File: src/rtl/memory_access_pkg.sv
// Shared types and constants for the memory stage.
package memory_access_pkg;

    localparam int unsigned N_DEFAULT = 64;

    typedef enum logic [0:0] {
        IDLE   = 1'b0,
        ACCESS = 1'b1
    } mem_state_t;

endpackage

File: src/rtl/memory_access_flopenr.sv
// Parameterised-width register with synchronous active-high reset and load enable.
module flopenr #(
    parameter int unsigned W = 8
) (
    input  logic         clk,
    input  logic         reset,
    input  logic         en,
    input  logic [W-1:0] d,
    output logic [W-1:0] q
);

    always_ff @(posedge clk) begin
        if (reset) begin
            q <= '0;
        end else if (en) begin
            q <= d;
        end
    end

endmodule

File: src/rtl/memory_access.sv
// Memory stage: EX/MEM register, branch resolution and req/ack data-memory access
// with back-pressure towards execute while an access is outstanding.
module memory_access
    import memory_access_pkg::*;
#(
    parameter int unsigned N = N_DEFAULT
) (
    input  logic         clk,
    input  logic         reset,

    input  logic         valid_E,
    output logic         ready_M,
    input  logic         Branch_E,
    input  logic         MemRead_E,
    input  logic         MemWrite_E,
    input  logic [N-1:0] PCBranch_E,
    input  logic [N-1:0] aluResult_E,
    input  logic [N-1:0] writeData_E,
    input  logic         zero_E,

    output logic         dmem_req,
    output logic         dmem_we,
    output logic [N-1:0] dmem_addr,
    output logic [N-1:0] dmem_wdata,
    input  logic [N-1:0] dmem_rdata,
    input  logic         dmem_ack,

    output logic         valid_M,
    output logic         PCSrc_M,
    output logic [N-1:0] PCBranch_M,
    output logic [N-1:0] aluResult_M,
    output logic [N-1:0] readData_M
);

    localparam int unsigned REG_W = 3 * N + 4;

    mem_state_t     state_q;
    mem_state_t     state_d;
    logic           accept;
    logic           valid_d;
    logic           pcsrc_d;
    logic           load_done;

    logic [REG_W-1:0] exmem_d;
    logic [REG_W-1:0] exmem_q;

    logic           branch_q;
    logic           memread_q;
    logic           memwrite_q;
    logic           zero_q;
    logic [N-1:0]   pcbranch_q;
    logic [N-1:0]   aluresult_q;
    logic [N-1:0]   writedata_q;

    assign ready_M = (state_q == IDLE);
    assign accept  = valid_E & ready_M;

    // EX/MEM pipeline register, loaded on every accepted instruction
    assign exmem_d = {Branch_E, MemRead_E, MemWrite_E, zero_E,
                      PCBranch_E, aluResult_E, writeData_E};

    flopenr #(
        .W (REG_W)
    ) u_exmem (
        .clk   (clk),
        .reset (reset),
        .en    (accept),
        .d     (exmem_d),
        .q     (exmem_q)
    );

    assign {branch_q, memread_q, memwrite_q, zero_q,
            pcbranch_q, aluresult_q, writedata_q} = exmem_q;

    // Request fields come straight from the EX/MEM register, so they stay stable until ack
    assign dmem_req    = (state_q == ACCESS);
    assign dmem_we     = memwrite_q;
    assign dmem_addr   = aluresult_q;
    assign dmem_wdata  = writedata_q;
    assign aluResult_M = aluresult_q;
    assign PCBranch_M  = pcbranch_q;

    always_ff @(posedge clk) begin
        if (reset) begin
            state_q    <= IDLE;
            valid_M    <= 1'b0;
            PCSrc_M    <= 1'b0;
            readData_M <= '0;
        end else begin
            state_q <= state_d;
            valid_M <= valid_d;
            PCSrc_M <= pcsrc_d;
            if (load_done) begin
                readData_M <= dmem_rdata;
            end
        end
    end

    // Next state and completion decode; a read+write op completes as a store
    always_comb begin
        state_d   = state_q;
        valid_d   = 1'b0;
        pcsrc_d   = 1'b0;
        load_done = 1'b0;
        case (state_q)
            IDLE: begin
                if (accept) begin
                    if (MemRead_E || MemWrite_E) begin
                        state_d = ACCESS;
                    end else begin
                        valid_d = 1'b1;
                        pcsrc_d = Branch_E & zero_E;
                    end
                end
            end
            ACCESS: begin
                if (dmem_ack) begin
                    state_d   = IDLE;
                    valid_d   = 1'b1;
                    pcsrc_d   = branch_q & zero_q;
                    load_done = memread_q & ~memwrite_q;
                end
            end
            default: begin
                state_d = IDLE;
            end
        endcase
    end

endmodule

File: config.mk
export PLATFORM = ihp-sg13g2
export DESIGN_NAME = memory_access
export DESIGN_NICKNAME = d
export VERILOG_FILES = /design/src/rtl/memory_access_pkg.sv /design/src/rtl/memory_access_flopenr.sv /design/src/rtl/memory_access.sv
export SDC_FILE = /design/constraint.sdc
export NUM_CORES = 1
export LEC_CHECK = 0
export BUFFER_PORTS_ARGS = -buffer_cell sg13g2_buf_2
export CAP_MARGIN = 10
export CORE_ASPECT_RATIO = 0.7
export CORE_UTILIZATION = 33
export DETAILED_ROUTE_END_ITERATION = 10
export PLACE_DENSITY = 0.67
export SLEW_MARGIN = 20
export SYNTH_ARGS = -nofsm -noshare
export SYNTH_HDL_FRONTEND = slang
export SYNTH_HIERARCHICAL = 1
export SYNTH_SLANG_ARGS = --single-unit
File: constraint.sdc
create_clock -name clk -period 1.2 [get_ports clk]
set_clock_uncertainty 0.15 [all_clocks]
set_input_delay 0.18 -clock clk [delete_from_list [all_inputs] [get_ports clk]]
set_output_delay 0.18 -clock clk [all_outputs]
set_load 0.02 [all_outputs]
==> results of run 1 <==
[metrics by stage]
step	total power [mW]	std cells	setup WS [ns]
5_1_grt	24.8	2399	-0.0235
3_5_place_dp	14.8	2083	-0.255
6_report	24.1	2399	0.0524
3_3_place_gp	14.7	2074	-0.0970
2_1_floorplan	13.9	1472	0.0418
4_1_cts	24.0	2374	0.00175
[kinds of logic (layout without fill, tap and decap cells)]
family / Yosys count / after routing / synth area share
and+or+nand+nor: 529 / 529 / 0.197
DFF: 263 / 263 / 0.570
AOI/OAI and AO/OA: 199 / 199 / 0.0800
buffers and inverters: 154 / 1081 / 0.101
muxes: 64 / 64 / 0.0517
other: 2 / 263 / 0.000642
[power groups by stage]
stage	clock network, mW	registers [mW]	logic [mW]
3_5_place_dp	0	12.6	2.13
4_1_cts	8.86	12.5	2.65
5_1_grt	9.20	12.6	2.99
2_1_floorplan	0	12.8	1.12
3_3_place_gp	0	12.6	2.09
6_report	8.78	12.5	2.80
[repair_timing]
action | 4_1_cts | 5_1_grt
resized for setup | 9 | 51
hold buffers | 240 | 14
gates cloned | 0 | 0
pin swaps | 1 | 2
setup endpoints to repair | 203 | 103
setup buffers | 2 | 12
endpoints found under the hold margin | 241 | 14
[layout by cell type (no fill, tap or decap)]
cell             n
nand2_2          2
a21oi_1        191
mux2_2           4
and4_2           1
o21ai_1          1
dlygate4sd3_1  254
inv_1            2
nand2_1        194
nand4_1          2
a21oi_2          6
buf_4           19
nor2_1           2
dfrbpq_1       262
dfrbpq_2         1
nand2b_1       198
inv_2            1
mux2_1          60
buf_2          621
a22oi_1          1
buf_16          52
tiehi          263
buf_8           33
buf_1           99
nor2b_2          1
nor2b_1        129
[registers in the layout (all words and copies together) (netlist names)]
signal      flops
u_exmem/q     196
dmem_req        1
readData_M     64
PCSrc_M         1
valid_M         1
[how the worst min path moves through the flow]
stage	depth (start not counted)	startpoint	end	slack, ns
after floorplan	2	u_exmem/q[195]$_SDFFE_PP0P_	u_exmem/q[195]$_SDFFE_PP0P_	0.13
after global routing	3	dmem_rdata[46]	readData_M[46]$_SDFFE_PP0P_	0.007
after CTS	3	dmem_rdata[39]	readData_M[39]$_SDFFE_PP0P_	0.002
after global placement	2	u_exmem/q[60]$_SDFFE_PP0P_	u_exmem/q[60]$_SDFFE_PP0P_	0.14
after detailed placement	2	u_exmem/q[151]$_SDFFE_PP0P_	u_exmem/q[151]$_SDFFE_PP0P_	0.14
final	3	dmem_rdata[49]	readData_M[49]$_SDFFE_PP0P_	0.03
[final cells by class]
cell class | instances | area [sq um]
Clock buffer | 49 | 2220
Clock inverter | 1 | 5.44
Fill cell | 3545 | 31100
Inverter | 2 | 12.7
Multi-Input combinational cell | 792 | 7470
Sequential cell | 263 | 12900
Tie cell | 263 | 1910
Timing Repair Buffer | 1029 | 11700
[metal layers]
layer	GRT usage	vias up	wire length, microns
Metal1	-	6163	-
Metal3	0.147	276	28500
Metal2	0.240	5719	37400
Metal5	0	-	5
Metal4	0.00489	6	2360
[worst max-delay path: stages (launching register included)]
cell	delay, ns
dfrbpq_2	0.21
and4_2	0.27
buf_2	0.14
buf_8	0.10
mux2_1	0.15
==> flow_summary_export.csv, run 1 <==
group,metric,value,unit
logic_synthesis,ys_ff_latch,263,
sta,setup_viol,0,
setup_path,ff2ff_path_depth,4,
setup_path,start_kind,"flip-flop",
detailed_routing,ant_nets,0,
setup_path,end_kind,"flip-flop",
sta,maxSlewViolCount,0,
setup_path,crit_path_end,"readData_M[52]$_SDFFE_PP0P_",
sta,rsz0062_at_grt,"true",
floorplanning,coreArea,67300,sq um
cells_and_area,syn_to_final_growth,60.2,%
logic_synthesis,ys_top_cells_by_area,"dfrbpq_1 (57%), nand2b_1 (7.9%), a21oi_1 (7.9%)",
sta,worst_hold_slack,0.0327,ns
cells_and_area,final_core_util,0.538,
logic_synthesis,netlist.area_leader.share,0.570,
power_and_ir_drop,power.density,666,nW/um^2
logic_synthesis,synth_area_leader_cell,"dfrbpq_1",
grt,grt_overflow,0,
cts,clock_latency,0.27,ns
logic_synthesis,syn_inst,1211,
floorplanning,tapCellCount,0,
detailed_routing,drtIter0Drc,782,
outcome,status,"finished clean",
placed_design,numPortBuffers,588,
sta,finalCritPeriodShare,0.956,
logic_synthesis,yosys-top-cells-count,"dfrbpq_1 (263), nand2b_1 (198), a21oi_1 (197), nand2_1 (196), nor2b_1 (130)",
logic_synthesis,yosysUniqueCellTypes,20,
sta,min_period,1.15,ns
grt,grt_pass1_vias,12500,
cells_and_area,final_net_count,2657,
power_and_ir_drop,p_sw_frac,0.178,
floorplanning,die_w,348,microns
power_and_ir_drop,p_leak,2280,nW
floorplanning,start_util,0.336,
placed_design,dp_hpwl,50.2,mm
logic_synthesis,netlist_area,22600,sq um
grt,grtUsageTotal,0.0956,
logic_synthesis,yosysWarningCount,4,
sta,hold_viol,0,
floorplanning,die_h,254,microns
sta,drv_fanout,0,
sta,relSlewSlack,0.921,
placed_design,placed_area,29400,sq um
cts,htreeDepth,3,
detailed_routing,vias_per_cell,5.07,
detailed_routing,remaining_drc_errors,0,
power_and_ir_drop,cell_internal_pwr,19.8,mW
power_and_ir_drop,clkPwrFrac,0.364,
power_and_ir_drop,p_comb_frac,0.116,
cts,cts_num_sinks,263,
power_and_ir_drop,seq_power_share,0.520,
grt,grt_pass1_wl,97.5,mm
run,drv_cap,0,
setup_path,reg2reg_from,"dmem_req$_SDFF_PP0_",
grt,antenna_found_initial,0,
floorplanning,dieArea,88300,sq um
cts,cts-root-buf,"buf_16",
sta,fin_setup_tns,0,ns
cells_and_area,insertedDiodeCount,0,
setup_path,r2r-end,"readData_M[52]$_SDFFE_PP0P_",
cts,cts_buffers,42,
floorplanning,num_rows,57,
setup_path,worst_ep_arrival_time,1.15,ns
detailed_routing,drt_pass1_iterations,5,
sta,worstMarginPinSlew,0.198,ns
cts,cts.reportedPaths.clkPinSlew,0.02,ns
setup_path,crit_fanout,7,
cells_and_area,drive_gt1_frac,0.309,
grt,grt_max_degree,9,
detailed_routing,routed_wl,68.3,mm
placed_design,gp_congestion,0.598,
cts,cts_tree,"built",
floorplanning,ios,589,
logic_synthesis,ys_dominant_reg_cell,"dfrbpq_1",
setup_path,setup.worst_path.start,"dmem_req$_SDFF_PP0_",
min_path,hp-class,"input port to flip-flop",
setup_path,path_class,"flip-flop to flip-flop",
logic_synthesis,yosysMostFrequentCell,"dfrbpq_1",
logic_synthesis,yosysSeqAreaShare,0.570,
cells_and_area,fin_area,36200,sq um
sta,fmax,0.871,GHz
detailed_routing,drt-wirelength-per-cell,28.5,microns
cts,clk_path_buf_depth,3,
detailed_routing,vias,12200,
power_and_ir_drop,switching_power,4.30,mW
setup_path,cp.required,1.20,ns
setup_path,reg2reg_slack,0.05,ns
power_and_ir_drop,ir_drop,14.6,mV
logic_synthesis,syn_avg_cell_area,18.7,sq um
Note: power is estimated with default switching activity, not from simulation.
==> run 2: changes to the inputs <==
Settings changed: REMOVE_ABC_BUFFERS set to 1.
==> flow_summary_export.csv, run 2 (synthesis gave the netlist of run 1 again) <==
group,metric,value,unit
outcome,status,"finished clean",
setup_path,cpMostUsedCell,"buf_8",
detailed_routing,remaining_drc_errors,0,
placed_design,gp_congestion,0.625,
sta,worst_hold_slack,0.0160,ns
cts,cts.reportedPaths.clkPinSlew,0.03,ns
cells_and_area,drive_gt1_frac,0.318,
grt,grt_overflow,0,
floorplanning,coreArea,67300,sq um
grt,antenna_found_initial,0,
setup_path,reg2reg_from,"dmem_req$_SDFF_PP0_",
sta,fin_setup_tns,0,ns
cells_and_area,regMostFlops,"u_exmem/q",
floorplanning,die_w,348,microns
sta,min_period,1.13,ns
sta,finalCritPeriodShare,0.945,
sta,rsz0062_at_grt,"true",
grt,grt_pass1_wl,97.2,mm
grt,grt_max_degree,9,
placed_design,numPortBuffers,588,
floorplanning,dieArea,88300,sq um
power_and_ir_drop,power.density,670,nW/um^2
cts,htreeDepth,3,
detailed_routing,drtIter0Drc,685,
cts,clock_latency,0.26,ns
cells_and_area,reg_top3,"u_exmem/q (196), readData_M (64)",
cells_and_area,largest_reg_flops,196,
power_and_ir_drop,power,24.1,mW
detailed_routing,vias_per_cell,5.03,
setup_path,reg2reg_slack,0.07,ns
setup_path,path_delay_family,"buffers and inverters",
floorplanning,ios,589,
sta,relSlewSlack,0.931,
setup_path,end_kind,"flip-flop",
setup_path,cp_slowest_cell,"dfrbpq_2",
min_path,min_path_cells,3,
min_path,hp-class,"input port to flip-flop",
floorplanning,die_h,254,microns
detailed_routing,drt-wirelength-per-cell,28.2,microns
cts,cts_tree,"built",
floorplanning,num_rows,57,
sta,fmax,0.881,GHz
placed_design,pre_cts_ws,-0.108,ns
min_path,min_to,"u_exmem/q[43]$_SDFFE_PP0P_",
floorplanning,start_util,0.336,
min_path,min_from,"writeData_E[43]",
cts,cts-root-buf,"buf_16",
detailed_routing,vias,11900,
cts,clk_path_buf_depth,3,
sta,setup_viol,0,
setup_path,slowest_delay,0.20,ns
setup_path,start_kind,"flip-flop",
power_and_ir_drop,ir_drop,13.8,mV
setup_path,path_cells,"nor2b_2 -> buf_8 -> buf_16 -> buf_8 -> buf_2 -> nand2b_1 -> a21oi_1",
sta,maxSlewViolCount,0,
setup_path,worst_ep_arrival_time,1.12,ns
cells_and_area,fillers,3566,
setup_path,crit_buf_inv,4,
cells_and_area,final_common_cell,"buf_2",
detailed_routing,drt_pass1_iterations,5,
setup_path,r2r-end,"u_exmem/q[166]$_SDFFE_PP0P_",
setup_path,ff2ff_path_depth,7,
sta,hold_viol,0,
cells_and_area,mostFrequentLayoutCells,"buf_2 (627), tiehi (263), dfrbpq_1 (262)",
floorplanning,tapCellCount,0,
cells_and_area,final_net_count,2618,
cts,cts_num_sinks,263,
grt,grt_pass1_vias,12500,
cts,cts_buffers,42,
placed_design,placed_cells,2075,
setup_path,cp.required,1.19,ns
power_and_ir_drop,p_leak,2300,nW
cells_and_area,syn_to_final_growth,58.8,%
detailed_routing,ant_nets,0,
grt,grtUsageTotal,0.0953,
cells_and_area,insertedDiodeCount,0,
run,drv_cap,0,
detailed_routing,routed_wl,66.6,mm
setup_path,path_class,"flip-flop to flip-flop",
sta,drv_fanout,0,
sta,fin_ws,0.0654,ns
cells_and_area,final_cells,2360,
placed_design,dp_hpwl,49.2,mm
setup_path,crit_fanout,8,
sta,worstMarginPinSlew,0.173,ns
==> run 2: worst max path at each step <==
stage,start,cells after the start,slack [ns],end
6_report,dmem_req$_SDFF_PP0_,7,0.07,u_exmem/q[166]$_SDFFE_PP0P_
5_1_grt,dmem_req$_SDFF_PP0_,7,-0.005,u_exmem/q[168]$_SDFFE_PP0P_
4_1_cts,dmem_req$_SDFF_PP0_,4,0.006,readData_M[38]$_SDFFE_PP0P_
3_5_place_dp,valid_E,8,-0.11,u_exmem/q[104]$_SDFFE_PP0P_
3_3_place_gp,valid_E,8,-0.05,u_exmem/q[158]$_SDFFE_PP0P_
2_1_floorplan,dmem_req$_SDFF_PP0_,3,-6.27,PCSrc_M$_SDFF_PP0_
==> run 2: through the flow <==
stage / util / area (sq um)
2_1_floorplan: - / 22200
3_3_place_gp: 0.441 / 29700
3_5_place_dp: 0.441 / 29700
4_1_cts: 0.531 / 35800
5_1_grt: 0.533 / 35900
6_report: 0.533 / 35900
==> run 2: power breakdown <==
part	total (mW)	switching [mW]	internal (mW)
Clock	8.74	2.80	5.94
Sequential	12.5	0.172	12.4
Combinational	2.78	1.26	1.51
Total	24.1	4.24	19.8
==> run 2: layout make-up <==
cell class | count | area [sq um] | share of cell area
Clock inverter | 1 | 5.44 | 0.000152
Inverter | 2 | 12.7 | 0.000354
Multi-Input combinational cell | 792 | 7450 | 0.208
Tie cell | 263 | 1910 | 0.0532
Clock buffer | 49 | 2220 | 0.0619
Timing Repair Buffer | 990 | 11400 | 0.318
Sequential cell | 263 | 12900 | 0.359
==> run 2: routing by layer <==
| layer | track usage | routed length (microns) | vias to the layer above |
|---|---|---|---|
| Metal1 | - | - | 6080 |
| Metal2 | 0.231 | 35100 | 5525 |
| Metal3 | 0.154 | 29600 | 260 |
| Metal4 | 0.00288 | 1830 | 4 |
| Metal5 | 0 | 41 | - |
==> run 2: timing repair <==
| action | 4_1_cts | 5_1_grt |
|---|---|---|
| hold buffers | 234 | 0 |
| setup buffers | 0 | 1 |
| endpoints found under the setup margin | 34 | 109 |
| endpoints found under the hold margin | 236 | 0 |
| pin swaps | 0 | 1 |
| resized for setup | 2 | 25 |
==> run 2: worst reg2reg max path, delay by kind of cell (launching register included) <==
| kind | cells | stage delay [ns] |
|---|---|---|
| buffers and inverters | 4 | 0.43 |
| flip-flops | 1 | 0.20 |
| AND/OR/NAND/NOR | 2 | 0.17 |
| AO/OA/AOI/OAI | 1 | 0.07 |
==> run 3: changes to the inputs <==
Settings changed: PLACE_DENSITY 0.67 to unset.
==> flow_summary_export.csv, run 3 (synthesis gave the netlist of run 1 again) <==
group,metric,value,unit
outcome,status,"finished clean",
detailed_routing,drt-wirelength-per-cell,28.2,microns
floorplanning,tapCellCount,0,
setup_path,crit_fanout,8,
sta,fin_setup_tns,0,ns
setup_path,path_delay_family,"buffers and inverters",
sta,maxSlewViolCount,0,
cells_and_area,syn_to_final_growth,61.7,%
grt,grt_overflow,0,
grt,grt_pass1_wl,94.6,mm
placed_design,pre_cts_ws,-0.261,ns
floorplanning,dieArea,88300,sq um
placed_design,placed_area,29600,sq um
floorplanning,start_util,0.336,
cells_and_area,final_net_count,2639,
detailed_routing,drt_pass1_iterations,4,
floorplanning,num_rows,57,
sta,rsz0062_at_grt,"true",
power_and_ir_drop,power,24.2,mW
cts,cts.reportedPaths.clkPinSlew,0.03,ns
grt,grt_max_degree,9,
detailed_routing,vias,12000,
floorplanning,die_w,348,microns
placed_design,numPortBuffers,588,
setup_path,r2r-end,"readData_M[6]$_SDFFE_PP0P_",
min_path,min_from,"dmem_rdata[4]",
floorplanning,ios,589,
detailed_routing,wl_metal4,1.68,mm
detailed_routing,routed_wl,67.2,mm
setup_path,end_kind,"flip-flop",
min_path,min_to,"readData_M[4]$_SDFFE_PP0P_",
cts,cts-root-buf,"buf_16",
cells_and_area,mostFrequentLayoutCells,"buf_2 (628), tiehi (263), dfrbpq_1 (262)",
sta,fin_ws,0.0200,ns
setup_path,cpMostUsedCell,"buf_8",
setup_path,path_class,"flip-flop to flip-flop",
grt,gr-max-usage-layer,"Metal2",
min_path,hp-class,"input port to flip-flop",
cells_and_area,regMostFlops,"u_exmem/q",
power_and_ir_drop,ir_drop,9.44,mV
cells_and_area,final_cells,2381,
setup_path,cp.required,1.19,ns
grt,antenna_found_initial,0,
placed_design,placed_cells,2074,
cts,cts_buffers,42,
cells_and_area,reg_top3,"u_exmem/q (196), readData_M (64)",
power_and_ir_drop,p_leak,2280,nW
setup_path,reg2reg_from,"dmem_req$_SDFF_PP0_",
setup_path,crit_buf_inv,3,
grt,grtUsageTotal,0.0929,
floorplanning,die_h,254,microns
setup_path,reg2reg_slack,0.02,ns
cells_and_area,final_core_util,0.543,
detailed_routing,remaining_drc_errors,0,
cts,clk_path_buf_depth,3,
cts,htreeDepth,3,
cells_and_area,fin_area,36500,sq um
setup_path,worst_ep_arrival_time,1.17,ns
sta,worstMarginPinSlew,0.173,ns
setup_path,ff2ff_path_depth,5,
grt,metal3_usage,0.155,
power_and_ir_drop,power.density,663,nW/um^2
sta,hold_viol,0,
placed_design,gp_congestion,0.634,
detailed_routing,ant_nets,0,
detailed_routing,drt-metal2-wl,35.5,mm
setup_path,cp_slowest_cell,"dfrbpq_2",
cells_and_area,drive_gt1_frac,0.325,
sta,setup_viol,0,
setup_path,slowest_delay,0.21,ns
grt,grt_pass1_vias,12300,
cells_and_area,final_common_cell,"buf_2",
sta,relSlewSlack,0.931,
sta,finalCritPeriodShare,0.983,
detailed_routing,route.metal3.wl,30.1,mm
floorplanning,coreArea,67300,sq um
sta,drv_fanout,0,
placed_design,dp_hpwl,49.8,mm
cells_and_area,insertedDiodeCount,0,
cts,clock_latency,0.27,ns
detailed_routing,drtIter0Drc,668,
cts,cts_tree,"built",
grt,grtUsagemetal2,0.222,
min_path,min_path_cells,3,
setup_path,start_kind,"flip-flop",
cts,cts_num_sinks,263,
run,drv_cap,0,
setup_path,path_cells,"buf_8 -> and4_2 -> buf_8 -> buf_1 -> mux2_1",
grt,use_metal4,0.000958,
cells_and_area,largest_reg_flops,196,
sta,fmax,0.847,GHz
detailed_routing,vias_per_cell,5.02,
sta,worst_hold_slack,0.0344,ns
sta,min_period,1.18,ns
run 3: cell count changes in the layout (fill, tap and decap cells not counted), sizes merged:
| cell | delta |
|---|---|
| dlygate4sd3 | +19 |
| buf | +2 |
run 3: layer usage:
| layer | vias to the layer above | part of all wire |
|---|---|---|
| Metal1 | 6130 | - |
| Metal2 | 5591 | 0.53 |
| Metal3 | 241 | 0.45 |
| Metal4 | 0 | 0.025 |
| Metal5 | - | 0 |
run 3: tightest hold or removal path, cell delays in order:
cell     delay, ns
buf_2         0.06
nor2b_1       0.07
mux2_1        0.10
run 3: where the power goes:
group          internal, mW  switching (mW)
combinational          1.62            1.30
clock                  5.93            2.82
sequential             12.4           0.177
run 3: repair_timing:
action	in CTS	in global routing
setup buffers	2	3
hold buffers	215	38
resized for setup	10	79
endpoints found under the setup margin	188	114
pin swaps	0	3
hold endpoints to repair	217	38
run 3: how the worst max path moves through the flow:
| stage | endpoint | cells past startpoint | slack, ns | startpoint |
|---|---|---|---|---|
| finish | readData_M[6]$_SDFFE_PP0P_ | 5 | 0.02 | dmem_req$_SDFF_PP0_ |
| global route | readData_M[34]$_SDFFE_PP0P_ | 5 | -0.04 | dmem_req$_SDFF_PP0_ |
| CTS | u_exmem/q[194]$_SDFFE_PP0P_ | 7 | 0.007 | dmem_req$_SDFF_PP0_ |
| detailed placement | u_exmem/q[154]$_SDFFE_PP0P_ | 9 | -0.26 | valid_E |
| global placement | u_exmem/q[193]$_SDFFE_PP0P_ | 8 | -0.16 | valid_E |
| floorplan | PCSrc_M$_SDFF_PP0_ | 3 | -6.27 | dmem_req$_SDFF_PP0_ |
run 3: layout make-up:
cell class	instances	area, sq um
Timing Repair Buffer	1011	11900
Fill cell	3502	30800
Clock buffer	49	2220
Clock inverter	1	5.44
Tie cell	263	1910
Inverter	2	12.7
Sequential cell	263	12900
Multi-Input combinational cell	792	7560
